===== src/rtl/axis_pulse_rx_buffer_if.sv =====
// AXI-stream bundle (data/user/dest/valid/ready) used on the buffered output side.
// Master drives payload and valid; slave returns ready.
interface axi_stream #(
  parameter int DATA_WIDTH = 32,
  parameter int USER_WIDTH = 32,
  parameter int DEST_WIDTH = 32
);
  logic [DATA_WIDTH-1:0] data;
  logic [USER_WIDTH-1:0] user;
  logic [DEST_WIDTH-1:0] dest;
  logic                  valid;
  logic                  ready;

  modport master (output data, output user, output dest, output valid, input ready);
  modport slave  (input data, input user, input dest, input valid, output ready);
endinterface


===== src/rtl/axis_pulse_rx_buffer.sv =====
// Pulse-strobed word stream -> FWFT FIFO -> AXI stream; AXIS_PULSE_RX_DROP_COUNT_EN adds a drop counter.
// Latency: strobe at edge N shows on out.valid/out.data after edge N; one word per cycle each way.
// Backpressure: input cannot be stalled; a word arriving when full without a pop is dropped and flagged.
module axis_pulse_rx_buffer #(
  parameter int DEPTH      = 4,
  parameter int DATA_WIDTH = 32,
  parameter int USER_WIDTH = 32,
  parameter int DEST_WIDTH = 32
) (
  input  logic                    clock,
  input  logic                    reset,
  input  logic                    in_valid,
  input  logic [DATA_WIDTH-1:0]   in_data,
  input  logic [USER_WIDTH-1:0]   in_user,
  input  logic [DEST_WIDTH-1:0]   in_dest,
  axi_stream.master               out,
  output logic [$clog2(DEPTH):0]  level,
  output logic                    overflow,
  input  logic                    clear_overflow,
  output logic [15:0]             drop_count
);

  localparam int AW = $clog2(DEPTH);
  localparam int LW = AW + 1;
  localparam logic [LW-1:0] FULL = LW'(DEPTH);

  typedef struct packed {
    logic [DATA_WIDTH-1:0] data;
    logic [USER_WIDTH-1:0] user;
    logic [DEST_WIDTH-1:0] dest;
  } entry_t;

  entry_t          mem [DEPTH];
  entry_t          in_word;
  entry_t          head_q;
  entry_t          head_d;
  logic            head_vld;
  logic [AW-1:0]   wr_ptr;
  logic [AW-1:0]   rd_ptr;
  logic [AW-1:0]   rd_next;
  logic [LW-1:0]   level_d;
  logic            pop;
  logic            push;
  logic            drop;

  assign in_word = '{data: in_data, user: in_user, dest: in_dest};
  assign rd_next = rd_ptr + AW'(1);

  // A pop in the same cycle frees the slot, so a full FIFO can still accept.
  assign pop  = head_vld & out.ready;
  assign push = in_valid & ((level != FULL) | pop);
  assign drop = in_valid & (level == FULL) & ~pop;

  always_comb begin
    level_d = level;
    unique case ({push, pop})
      2'b10:   level_d = level + LW'(1);
      2'b01:   level_d = level - LW'(1);
      default: level_d = level;
    endcase
  end

  // Output register always mirrors the head; the next head is either the
  // stored successor or, when that slot is being written now, the input word.
  always_comb begin
    head_d = head_q;
    if (level == '0) begin
      if (push) head_d = in_word;
    end else if (pop) begin
      if (level == LW'(1)) begin
        if (push) head_d = in_word;
      end else begin
        head_d = mem[rd_next];
      end
    end
  end

  always_ff @(posedge clock) begin
    if (push) mem[wr_ptr] <= in_word;
  end

  always_ff @(posedge clock or negedge reset) begin
    if (!reset) begin
      wr_ptr   <= '0;
      rd_ptr   <= '0;
      level    <= '0;
      head_q   <= '0;
      head_vld <= 1'b0;
    end else begin
      if (push) wr_ptr <= wr_ptr + AW'(1);
      if (pop)  rd_ptr <= rd_next;
      level    <= level_d;
      head_q   <= head_d;
      head_vld <= (level_d != '0);
    end
  end

  assign out.data  = head_q.data;
  assign out.user  = head_q.user;
  assign out.dest  = head_q.dest;
  assign out.valid = head_vld;

  always_ff @(posedge clock or negedge reset) begin
    if (!reset) begin
      overflow <= 1'b0;
    end else if (clear_overflow) begin
      overflow <= 1'b0;
    end else if (drop) begin
      overflow <= 1'b1;
    end
  end

`ifdef AXIS_PULSE_RX_DROP_COUNT_EN
  always_ff @(posedge clock or negedge reset) begin
    if (!reset) begin
      drop_count <= '0;
    end else if (clear_overflow) begin
      drop_count <= '0;
    end else if (drop && (drop_count != 16'hFFFF)) begin
      drop_count <= drop_count + 16'd1;
    end
  end
`else
  assign drop_count = '0;
`endif

endmodule


===== src/flat_wrapper.sv =====
// flat-port wrapper written by rule: the top's interface ports become plain ports
module axis_pulse_rx_buffer_flat 
#(
  parameter int DEPTH      = 4,
  parameter int DATA_WIDTH = 32,
  parameter int USER_WIDTH = 32,
  parameter int DEST_WIDTH = 32
)
  (clock, reset, in_valid, in_data, in_user, in_dest, level, overflow, clear_overflow, drop_count, out_data, out_user, out_dest, out_valid, out_ready);
  axi_stream #(.DATA_WIDTH(DATA_WIDTH), .USER_WIDTH(USER_WIDTH), .DEST_WIDTH(DEST_WIDTH)) out_i ();
  input  logic clock;
  input  logic reset;
  input  logic in_valid;
  input  logic [DATA_WIDTH-1:0] in_data;
  input  logic [USER_WIDTH-1:0] in_user;
  input  logic [DEST_WIDTH-1:0] in_dest;
  output logic [$clog2(DEPTH):0] level;
  output logic overflow;
  input  logic clear_overflow;
  output logic [15:0] drop_count;
  output wire logic [$bits(out_i.data)-1:0] out_data;
  output wire logic [$bits(out_i.user)-1:0] out_user;
  output wire logic [$bits(out_i.dest)-1:0] out_dest;
  output wire logic [$bits(out_i.valid)-1:0] out_valid;
  input wire logic [$bits(out_i.ready)-1:0] out_ready;
  assign out_data = out_i.data;
  assign out_user = out_i.user;
  assign out_dest = out_i.dest;
  assign out_valid = out_i.valid;
  assign out_i.ready = out_ready;
  axis_pulse_rx_buffer #(.DEPTH(DEPTH), .DATA_WIDTH(DATA_WIDTH), .USER_WIDTH(USER_WIDTH), .DEST_WIDTH(DEST_WIDTH)) u_core (.clock(clock), .reset(reset), .in_valid(in_valid), .in_data(in_data), .in_user(in_user), .in_dest(in_dest), .out(out_i), .level(level), .overflow(overflow), .clear_overflow(clear_overflow), .drop_count(drop_count));
endmodule

===== config.mk =====
export PLATFORM = ihp-sg13g2
export DESIGN_NAME = axis_pulse_rx_buffer_flat
export DESIGN_NICKNAME = d
export VERILOG_FILES = /design/src/rtl/axis_pulse_rx_buffer_if.sv /design/src/rtl/axis_pulse_rx_buffer.sv /design/src/flat_wrapper.sv
export SDC_FILE = /design/constraint.sdc
export NUM_CORES = 1
export LEC_CHECK = 0
export BUFFER_PORTS_ARGS = -buffer_cell sg13g2_buf_2
export CORE_MARGIN = 20
export CORE_UTILIZATION = 41
export CTS_CLUSTER_DIAMETER = 30
export DETAILED_ROUTE_END_ITERATION = 12
export SLEW_MARGIN = 20
export SYNTH_ARGS = -nofsm -noshare
export SYNTH_HDL_FRONTEND = slang
export SYNTH_SLANG_ARGS = --single-unit

===== constraint.sdc =====
create_clock -name clock -period 1.6 [get_ports clock]
set_input_delay 0 -clock clock [delete_from_list [all_inputs] [get_ports clock]]
set_output_delay 0 -clock clock [all_outputs]
set_load 0.005 [all_outputs]

Yosys cells after proc, flatten, opt, wreduce, memory -nomap -nowiden
Memory sizes are Yosys's and may differ from the RTL's.
Index checks and enable logic that the tools add are counted.
{"block": "op_classes", "n_reduce_logical": 4, "addsub": 4, "mux": 9, "n_eq_ne": 5, "bitwise_logic": 6}
{"operator": "two-way mux 96 bit", "n": 4}
{"operator": "case mux 3 bit (2 select lines)", "n": 1}
{"operator": "adder 2 x 1 -> 2 bit (second input constant)", "n": 2}
{"operator": "AND 1 bit", "n": 4}
{"operator": "two-way mux 1 bit", "n": 4}
{"operator": "nonzero test 2 bit", "n": 2}
{"operator": "adder 3 x 1 -> 3 bit (second input constant)", "n": 1}
{"operator": "== test 3 x 1 -> 1 bit (second input constant)", "n": 1}
{"operator": "== test 3 bit (second input constant)", "n": 1}
{"operator": "zero test 3 bit", "n": 1}
{"operator": "!= test 3 bit (second input constant)", "n": 1}
{"operator": "nonzero test 3 bit", "n": 1}
{"operator": "subtractor 3 x 1 -> 3 bit (second input constant)", "n": 1}
{"operator": "== test 2 x 1 -> 1 bit (second input constant)", "n": 1}
{"operator": "== test 2 bit (second input constant)", "n": 1}
{"operator": "NOT 1 bit", "n": 1}
{"operator": "OR 1 bit", "n": 1}
{"block": "word_totals", "ramBits": 384, "word_cells": 37, "in_bits": 101, "regBits": 105, "mem_count": 1, "out_inout_bits": 117}
{"name": "u_core.mem", "depth": 4, "word_bits": 96, "read_ports": 1, "rd_clocked_by_memory_dff": 0, "wr": 1, "line_no": "axis_pulse_rx_buffer.sv:33", "source": "entry_t mem [DEPTH];"}

Logic depth before layout (Yosys ltp)
Gate-level depths: netlist (run 1).
{"block": "logic_depth", "ltp_word": 7, "ltp_mapped": 9, "ltp_nobuf": 4}

Least setup slack after synthesis (run 1)
No wires, ideal clock.
{"block": "synth_timing", "kind": "flip-flop to flip-flop", "startpoint": "reg u_core.level[0]", "endpoint": "mem u_core.mem[1][55] (netlist bit)", "synth_period_minus_slack_ps": 1196, "setup_slack_ps": 404, "setup_ps": 122, "arrival_ps": 1075, "n_path_buf": 5, "stages_incl_launch_ff": 10, "t_required_ps": 1478, "path_cell_list": "dfrbpq_1 > buf_16 > nor2_2 > nand3_1 > buf_8 > and4_2 > buf_8 > buf_16 > buf_16 > mux2_1"}
{"block": "synth_via", "elab_chain_len": 5}
{"element": "start: declaration", "line_no": "axis_pulse_rx_buffer.sv:17", "source": "output logic [$clog2(DEPTH):0] level,"}
{"element": "start signal: assignment", "line_no": "axis_pulse_rx_buffer.sv:92", "source": "level <= level_d;"}
{"element": "!= test 3 bit", "line_no": "axis_pulse_rx_buffer.sv:51", "source": "assign push = in_valid & ((level != FULL) | pop);"}
{"element": "OR 1 bit", "line_no": "axis_pulse_rx_buffer.sv:51"}
{"element": "AND 1 bit", "line_no": "axis_pulse_rx_buffer.sv:51"}
{"element": "two-way mux 1 bit", "line_no": "axis_pulse_rx_buffer.sv:79", "source": "if (push) mem[wr_ptr] <= in_word;"}
{"element": "two-way mux 1 bit (implied by the code)", "line_no": "axis_pulse_rx_buffer.sv:79"}
{"element": "end: declaration", "line_no": "axis_pulse_rx_buffer.sv:33"}
Every way passes these cells.

Final worst setup path (run 1)
{"block": "layout_timing", "startpoint": "reg u_core.level[1]", "endpoint": "mem u_core.mem[0][50] (netlist bit)"}
The elaborated chain is that of the path after synthesis.

==> results.json, run 1 <==
{
  "num-nets-final": 2825,
  "final_hold_viol_count": 0,
  "io_pins": 218,
  "wl_um": 85000,
  "combinationalPowerShare": 0.232,
  "die_y_um": 362,
  "fmax_ghz": 0.685,
  "cts.path.max_buffers": 4,
  "fin_crit_sh": 0.913,
  "regArea_um2": 24000,
  "ys.flop_type": "dfrbpq_1",
  "synthTopCellsByCount": "mux2_1, dfrbpq_1, a22oi_1",
  "crit_arrival_ns": 1.74,
  "grt_max_degree": 17,
  "sw_frac_of_total": 0.223,
  "power_frac_seq": 0.402,
  "tapCellCount": 0,
  "grtUsageTotal": 0.0840,
  "ir_worst_vdd_v": 0.0170,
  "wire_per_inst_um": 30.2,
  "grt_pass1_vias": 17429,
  "htree_levels": 5,
  "finalClockSkew_ns": 0.0299,
  "violations": "max-fanout violations",
  "viasPerCell": 5.55,
  "ys_top_cells_by_area": "dfrbpq_1, mux2_1, a22oi_1, buf_1, buf_16",
  "yosysSeqAreaShare": 0.562,
  "ys_seq_elements": 489,
  "hp-class": "in -> reg",
  "dr.first_iter.drc_count": 666,
  "final_area_um2": 57800,
  "slew_headroom": 0.803,
  "min_period_ns": 1.46,
  "max_stage_delay_ns": 0.24,
  "row_count": 84,
  "die_w_um": 362,
  "ant_nets": 0,
  "drive_gt1_frac": 0.193,
  "place_area_um2": 46400,
  "tritoncts": "done",
  "start_kind": "flip-flop",
  "leakagePower_nw": 3360,
  "crit_required_ns": 1.88,
  "fill_cells": 5053,
  "finalMaxSlewViolations": 0,
  "yosysTopAreaCellShare": 0.562,
  "postSynthAreaPerCell_um2": 23.0,
  "root_buffer": "buf_16",
  "final_core_util": 0.565,
  "cts.clk_slew.worst_paths_ns": 0.02,
  "synth_cell_type_count": 31,
  "syn_area_um2": 42600,
  "numCtsBuffers": 185,
  "port-buffer-count": 201,
  "die_area_um2": 131000,
  "core_area_um2": 102000,
  "yosysMostFrequentCell": "mux2_1",
  "place.gp.congestion": 0.534,
  "power_per_cell_area_nw_per_um2": 1180,
  "power.internal_mw": 52.9,
  "maxCapViolCount": 0,
  "cpMaxStageDelayCell": "buf_1",
  "end_kind": "flip-flop",
  "antenna_cells": 0,
  "multi_input_area_um2": 14800,
  "area_growth_pct": 35.6,
  "grt_pass1_wl_um": 129000,
  "setup_viol": 0,
  "place.detailed.hpwl_um": 61400,
  "synthCells": 1850,
  "fin_tns_setup_ns": 0,
  "antenna_found_initial": 0,
  "p_switching_mw": 15.2,
  "path_cells": "nor2_2 -> nand3_1 -> nand4_1 -> buf_2 -> buf_1 -> mux2_1",
  "post-route-drc-count": 0,
  "initial_core_util": 0.417,
  "worstMarginPinSlew_ns": 0.494,
  "drv_fanout": 1,
  "firstDrtPassIters": 4,
  "pwr-share-clk": 0.366,
  "outcome": "complete, but fails checks",
  "gr-total-overflow": 0,
  "cp_max_fo": 7,
  "crit_type": "reg -> reg",
  "clock_latency_ns": 0.41,
  "synth.largest_area_cell": "dfrbpq_1",
  "rsz0062_at_grt": "no",
  "ys.warnings.count": 1,
  "num_vias": 15655,
  "cts.sinks": 489
}
[what timing repair did]
| item | CTS | global route |
|---|---|---|
| hold endpoints to repair | 486 | 2 |
| setup endpoints to repair | 1 | 69 |
| gates resized for setup | 1 | 3 |
| pin swaps | 0 | 1 |
| hold buffers | 98 | 1 |
| setup buffers | 0 | 1 |
[path summary, 6_finish.rpt]
path	from	to	slack, ns	depth (start not counted)
setup / recovery	u_core.level[1]$_DFF_PN0_	u_core.mem[0][50]$_DFFE_PP_	0.14	6
hold / removal	clear_overflow	u_core.overflow$_DFFE_PN0P_	0.08	3
setup reg to reg	u_core.level[1]$_DFF_PN0_	u_core.mem[0][50]$_DFFE_PP_	0.14	6
hold reg to reg	u_core.overflow$_DFFE_PN0P_	u_core.overflow$_DFFE_PN0P_	0.28	2
max in group asynchronous	reset	u_core.wr_ptr[0]$_DFFE_PN0P_	1.09	3
min in group asynchronous	reset	u_core.out.dest[4]$_DFFE_PN0P_	0.10	2
[worst max-delay path, delay by kind of cell, from the launching register on]
family / cells / cell delay, ns
muxes: 1 / 0.21
and+or+nand+nor: 3 / 0.49
DFF: 1 / 0.23
buffers and inverters: 2 / 0.42
[power groups by stage]
stage,logic (mW),clock network [mW],registers (mW)
finish,15.8,24.9,27.3
CTS,15.9,25.0,27.4
global placement,15.3,0,27.3
floorplan,11.9,0,26.7
detailed placement,15.5,0,27.5
global route,17.3,25.7,27.8
[routing by layer]
metal / track usage / up-vias / wire, µm / share of wire
Metal4: 0 / 0 / 996 / 0.012
Metal5: 0 / - / 0 / 0
Metal1: - / 8334 / - / -
Metal2: 0.193 / 7146 / 42700 / 0.50
Metal3: 0.147 / 175 / 41400 / 0.49
[cell usage in the layout (no fill, tap or decap), types with 6 or more instances in the layout]
master / count
mux2_1: 575
dfrbpq_1: 489
tiehi: 384
buf_2: 247
buf_16: 193
a22oi_1: 190
buf_1: 153
inv_1: 137
a21oi_1: 100
dlygate4sd3_1: 99
nand2b_1: 96
buf_8: 52
inv_2: 19
buf_4: 19
tielo: 16
xnor2_1: 6
inv_4: 6
[kinds of logic (layout without fill, tap and decap cells)]
kind of cell | Yosys count | after routing | share of synthesized area
compound gates | 293 | 293 | 0.0704
buf+inv | 353 | 925 | 0.0917
xor+xnor | 7 | 7 | 0.00238
flops | 489 | 489 | 0.562
other cells | 2 | 400 | 0.000341
mux | 575 | 575 | 0.245
simple gates | 131 | 131 | 0.0284
[stage by stage]
step	total power, mW	hold slack [ns]	cells	setup WS [ns]
5_1_grt	70.8	0.0247	2820	0.0200
4_1_cts	68.3	0.0234	2818	0.0238
3_3_place_gp	42.6	0.114	2437	0.0736
3_5_place_dp	43.0	0.113	2437	0.0259
6_report	68.1	0.0765	2820	0.140
2_1_floorplan	38.5	0.0527	2248	0.404
[flip-flops by register name (all words and copies together), names as in the netlist]
signal,cells
u_core.level,3
u_core.mem,384
u_core.out.data,32
u_core.wr_ptr,2
u_core.out.valid,1
u_core.out.dest,32
u_core.overflow,1
u_core.out.user,32
u_core.rd_ptr,2
[final cells by class]
cell class,instances,area share
Clock inverter,64,0.00719
Clock buffer,219,0.162
Timing Repair Buffer,544,0.101
Inverter,98,0.00923
Sequential cell,489,0.414
Tie cell,400,0.0502
Multi-Input combinational cell,1006,0.255
No activity file was read; power rests on OpenSTA's default activity.
==> run 2: changes to the inputs <==
- ABC_AREA: unset -> 1
- CTS_CLUSTER_DIAMETER: 30 -> 100
==> results.json, run 2 <==
{
  "final_cell_mix": "nand2_1, dfrbpq_1, o21ai_1",
  "num_vias": 19507,
  "worstMarginPinSlew_ns": 0.280,
  "antenna_cells": 0,
  "io_pins": 218,
  "synth_cell_type_count": 26,
  "antenna_found_initial": 0,
  "crit_arrival_ns": 1.66,
  "htree_levels": 4,
  "synth_comb_area_leader": "simple AND/OR/NAND/NOR gates",
  "setup_viol": 0,
  "gr-total-overflow": 0,
  "whs_path_depth": 5,
  "rsz0062_at_grt": "no",
  "synth_compound_area_frac": 0.101,
  "drv_fanout": 1,
  "leakagePower_nw": 3760,
  "power_per_cell_area_nw_per_um2": 954,
  "crit_type": "reg -> reg",
  "ant_nets": 0,
  "synth.largest_area_cell": "dfrbpq_1",
  "cp_top_family": "buffers and inverters",
  "final_area_um2": 54300,
  "grt_pass1_vias": 20220,
  "cts.clk_slew.worst_paths_ns": 0.02,
  "instances_no_fill": 3663,
  "start_kind": "flip-flop",
  "fmax_ghz": 0.681,
  "final_common_cell": "nand2_1",
  "totalPowerFinal_mw": 51.8,
  "synthCells": 2735,
  "wl_um": 88300,
  "holdCritStartpoint": "out_ready",
  "crit_top_cell": "nand2_1",
  "core_area_um2": 109000,
  "path_cells": "inv_1 -> nor2_1 -> buf_8 -> buf_2 -> buf_1 -> nand2_1 -> nand3_1 -> nand2_1 -> a21oi_1",
  "violations": "max-fanout violations",
  "die_w_um": 372,
  "top_register": "u_core.mem",
  "synthXorXnorAreaFrac": 0.00128,
  "drive_gt1_frac": 0.196,
  "row_count": 87,
  "synth_simple_gate_area_frac": 0.257,
  "hp-class": "in -> reg",
  "outcome": "complete, but fails checks",
  "yosysSeqAreaShare": 0.529,
  "grt_pass1_wl_um": 136000,
  "end_kind": "flip-flop",
  "ys.flop_type": "dfrbpq_1",
  "fin_tns_setup_ns": 0,
  "max_stage_delay_ns": 0.30,
  "dp_slack_ns": 0.0158,
  "viasPerCell": 5.33,
  "cts.sinks": 489,
  "reg2reg_setup_slack_ns": 0.13,
  "slew_headroom": 0.888,
  "worst_r2r_path_depth": 9,
  "post-route-drc-count": 0,
  "die_y_um": 372,
  "die_area_um2": 139000,
  "hold_path_end": "u_core.wr_ptr[0]$_DFFE_PN0P_",
  "cp_max_fo": 8,
  "grt_max_degree": 17,
  "crit_required_ns": 1.79,
  "synth_mux_area_frac": 0,
  "final_hold_viol_count": 0,
  "maxCapViolCount": 0,
  "syn_area_um2": 45300,
  "r2r-end": "u_core.out.user[19]$_DFFE_PN0P_",
  "largest_reg_flops": 384,
  "clock_latency_ns": 0.34,
  "min_period_ns": 1.47,
  "wire_per_inst_um": 24.1,
  "cp_num_buf_inv": 4,
  "place_area_um2": 49000,
  "holdWs_ns": 0.104,
  "place.detailed.hpwl_um": 68700,
  "cpMaxStageDelayCell": "dfrbpq_1",
  "ys.warnings.count": 1,
  "cts.path.max_buffers": 3,
  "yosysMostFrequentCell": "nand2_1",
  "area_growth_pct": 19.9,
  "root_buffer": "buf_16",
  "ir_worst_vdd_v": 0.0286,
  "finalMaxSlewViolations": 0,
  "fin_crit_sh": 0.918,
  "final_core_util": 0.497,
  "dr.first_iter.drc_count": 776,
  "place.gp.congestion": 0.494,
  "r2r_start": "u_core.rd_ptr[0]$_DFFE_PN0P_",
  "tapCellCount": 0,
  "crit_cells": 9,
  "dp_cells": 3477,
  "ys_top_cells_by_area": "dfrbpq_1, nand2_1, o21ai_1, nand2_2, buf_16",
  "layout_setup_ws_ns": 0.131,
  "num-nets-final": 3760,
  "finalClockSkew_ns": 0.0123,
  "grtUsageTotal": 0.0831,
  "yosysTopAreaCellShare": 0.529,
  "ys_seq_elements": 489,
  "port-buffer-count": 201,
  "initial_core_util": 0.415,
  "postSynthAreaPerCell_um2": 16.6,
  "numCtsBuffers": 79,
  "firstDrtPassIters": 4,
  "synthTopCellsByCount": "nand2_1, dfrbpq_1, o21ai_1",
  "tritoncts": "done"
}
run 2: cells by family (layout without fill, tap and decap cells):
family                 count (synthesis)  in the layout
AND/OR/NAND/NOR                     1370           1370
other                                  2            400
buffers and inverters                365            895
XOR/XNOR                               4              4
AO/OA/AOI/OAI                        505            505
flip-flops                           489            489
run 2: power by group:
group	total (mW)	internal [mW]	switching (mW)
combinational	14.1	5.84	8.23
clock	11.1	7.36	3.73
sequential	26.6	24.5	2.20
run 2: metal layers:
layer,up-vias,global-route usage,routed length (µm),share of wire
Metal5,-,0,0,0
Metal4,0,0.000335,1470,0.017
Metal3,209,0.136,38900,0.44
Metal2,8629,0.203,47900,0.54
Metal1,10669,-,-,-
run 2: tightest hold or removal path, cell delays in order:
cell	delay, ns
buf_2	0.09
nand2_2	0.07
nand3_1	0.08
nand2_2	0.09
xnor2_1	0.06
run 2: cell type report:
| type | count | area, µm² |
|---|---|---|
| clock buffers | 81 | 3670 |
| clock inverters | 4 | 27.2 |
| fillers | 6353 | 54900 |
| inverters | 147 | 818 |
| multi-input cells | 1879 | 16300 |
| flip-flops and latches | 489 | 24000 |
| tie cells | 400 | 2900 |
| repair buffers | 663 | 6620 |
run 2: timing repair:
item,in CTS,in global routing
setup endpoints to repair,6,23
hold endpoints to repair,453,0
hold buffers,99,0
resized for setup,1,5
pin swaps,1,0
setup buffers,2,0
run 2: how the worst max path moves through the flow:
| stage | start | end | slack (ns) |
|---|---|---|---|
| after floorplan | u_core.level[0]$_DFF_PN0_ | u_core.mem[1][15]$_DFFE_PP_ | 0.46 |
| after global placement | u_core.level[1]$_DFF_PN0_ | u_core.out.user[22]$_DFFE_PN0P_ | 0.02 |
| after detailed placement | u_core.level[1]$_DFF_PN0_ | u_core.out.user[22]$_DFFE_PN0P_ | 0.02 |
| after CTS | u_core.level[1]$_DFF_PN0_ | u_core.out.data[17]$_DFFE_PN0P_ | 0.07 |
| after global routing | u_core.rd_ptr[0]$_DFFE_PN0P_ | u_core.out.dest[5]$_DFFE_PN0P_ | 0.0004 |
| final | u_core.rd_ptr[0]$_DFFE_PN0P_ | u_core.out.user[19]$_DFFE_PN0P_ | 0.13 |
==> run 3: changes to the inputs <==
- CELL_PAD_IN_SITES_DETAIL_PLACEMENT: unset -> 0
- CELL_PAD_IN_SITES_GLOBAL_PLACEMENT: unset -> 1
- PLACE_DENSITY_LB_ADDON: unset -> 0.1
==> results.json, run 3 (same netlist as run 2, synthesis figures left out) <==
{
  "crit_arrival_ns": 1.68,
  "cts.clk_slew.worst_paths_ns": 0.03,
  "numCtsBuffers": 79,
  "post-route-drc-count": 0,
  "die_area_um2": 139000,
  "final_area_um2": 54300,
  "dp_cells": 3470,
  "htree_levels": 4,
  "die_y_um": 372,
  "top_register": "u_core.mem",
  "final_common_cell": "nand2_1",
  "cp-startpoint": "u_core.level[1]$_DFF_PN0_",
  "reg2reg_setup_slack_ns": 0.13,
  "wl_metal3_um": 41900,
  "start_kind": "flip-flop",
  "tapCellCount": 0,
  "power.internal_mw": 37.7,
  "row_count": 87,
  "drv_fanout": 1,
  "grt_max_degree": 17,
  "combinationalPowerShare": 0.274,
  "fmax_ghz": 0.678,
  "cpMaxStageDelayCell": "dfrbpq_1",
  "instances_no_fill": 3652,
  "num_vias": 19574,
  "cp_top_family": "simple AND/OR/NAND/NOR gates",
  "layout_setup_ws_ns": 0.126,
  "crit_top_cell": "nand2_1",
  "initial_core_util": 0.415,
  "dr.first_iter.drc_count": 684,
  "area_growth_pct": 19.8,
  "num-nets-final": 3751,
  "ant_nets": 0,
  "slew_headroom": 0.886,
  "fill_cells": 6426,
  "drive_gt1_frac": 0.196,
  "fin_crit_sh": 0.921,
  "hp-class": "in -> reg",
  "root_buffer": "buf_16",
  "cp_num_buf_inv": 4,
  "grt_pass1_vias": 20697,
  "final_hold_viol_count": 0,
  "path_cells": "nor2_2 -> inv_2 -> o21ai_1 -> nand2_1 -> inv_8 -> buf_2 -> buf_1 -> nand3_1 -> nand2_1",
  "clock_latency_ns": 0.33,
  "gr-total-overflow": 0,
  "cts.sinks": 489,
  "drt-metal2-wl_um": 49100,
  "io_pins": 218,
  "maxCapViolCount": 0,
  "place_area_um2": 49000,
  "setup_viol": 0,
  "place.gp.congestion": 0.509,
  "end_kind": "flip-flop",
  "wl_metal4_um": 1160,
  "sw_frac_of_total": 0.275,
  "place.detailed.hpwl_um": 71800,
  "power_per_cell_area_nw_per_um2": 958,
  "firstDrtPassIters": 5,
  "crit_required_ns": 1.81,
  "tritoncts": "done",
  "antenna_found_initial": 0,
  "outcome": "complete, but fails checks",
  "core_area_um2": 109000,
  "postCtsSetupBuffers": 0,
  "violations": "max-fanout violations",
  "finalClockSkew_ns": 0.00691,
  "antenna_cells": 0,
  "r2r_start": "u_core.level[1]$_DFF_PN0_",
  "r2r-end": "u_core.out.dest[18]$_DFFE_PN0P_",
  "finalMaxSlewViolations": 0,
  "leakagePower_nw": 3750,
  "port-buffer-count": 201,
  "power_frac_seq": 0.512,
  "largest_reg_flops": 384,
  "fin_tns_setup_ns": 0,
  "whs_path_depth": 5,
  "die_w_um": 372,
  "grtUsageTotal": 0.0866,
  "crit_type": "reg -> reg",
  "min_period_ns": 1.47,
  "holdWs_ns": 0.0791,
  "dp_slack_ns": 0.0334,
  "cts.path.max_buffers": 3,
  "worstMarginPinSlew_ns": 0.287,
  "max_stage_delay_ns": 0.24,
  "wire_per_inst_um": 25.2,
  "holdCritStartpoint": "out_ready",
  "pwr-share-clk": 0.214,
  "worst_r2r_path_depth": 9,
  "grt_pass1_wl_um": 142000,
  "final_cell_mix": "nand2_1, dfrbpq_1, o21ai_1",
  "viasPerCell": 5.36,
  "p_switching_mw": 14.3,
  "rsz0062_at_grt": "yes",
  "wl_um": 92200,
  "ir_worst_vdd_v": 0.0628,
  "hold_path_end": "u_core.wr_ptr[0]$_DFFE_PN0P_",
  "cp_max_fo": 8
}
run 3: changes by cell type in the layout (fill, tap and decap cells not counted), moves of 2 or more:
cell   previous run  this run
inv_1           144       142
buf_4             9        20
inv_2             6         4
buf_2           270       260
buf_1           263       254
run 3: stage by stage:
stage / utilization / power (mW)
detailed placement: 0.448 / 41.0
global placement: 0.448 / 40.7
CTS: 0.497 / 52.5
finish: 0.497 / 52.0
global route: 0.497 / 55.2
floorplan: - / 37.1
run 3: power by group through the flow:
stage          sequential, mW  clock [mW]  combinational [mW]
3_5_place_dp             26.8           0                14.2
2_1_floorplan            26.2           0                10.9
4_1_cts                  26.7        11.3                14.5
3_3_place_gp             26.7           0                14.0
6_report                 26.6        11.2                14.2
5_1_grt                  27.1        11.8                16.3
run 3: final cells by class:
type / count / area [µm²] / area share
Tie cell: 400 / 2900 / 0.0535
Timing Repair Buffer: 654 / 6600 / 0.122
Sequential cell: 489 / 24000 / 0.441
Multi-Input combinational cell: 1879 / 16300 / 0.300
Inverter: 147 / 820 / 0.0151
Clock buffer: 82 / 3700 / 0.0681
Clock inverter: 1 / 10.9 / 0.000200
run 3: what timing repair did:
action,CTS,global route
resized for setup,0,11
hold endpoints to repair,462,0
endpoints found under the setup margin,0,26
hold buffers,99,0
run 3: tightest hold or removal path: stages:
cell	delay (ns)
buf_2	0.08
nand2_2	0.07
nand3_1	0.07
nand2_2	0.08
xnor2_1	0.07
run 3: worst max-delay path by stage:
stage                     cells after the start  slack, ns                               to
after global placement                       10       0.05  u_core.out.user[30]$_DFFE_PN0P_
after global routing                          8      -0.01  u_core.out.user[27]$_DFFE_PN0P_
after detailed placement                     11       0.03      u_core.mem[3][52]$_DFFE_PP_
after CTS                                    11       0.03      u_core.mem[3][52]$_DFFE_PP_
after floorplan                              11       0.46      u_core.mem[1][15]$_DFFE_PP_
final                                         9       0.13  u_core.out.dest[18]$_DFFE_PN0P_
run 3: routing by layer:
| layer | GRT usage | part of all wire |
|---|---|---|
| Metal5 | 0 | 0.00052 |
| Metal4 | 0 | 0.013 |
| Metal3 | 0.145 | 0.45 |
| Metal2 | 0.206 | 0.53 |
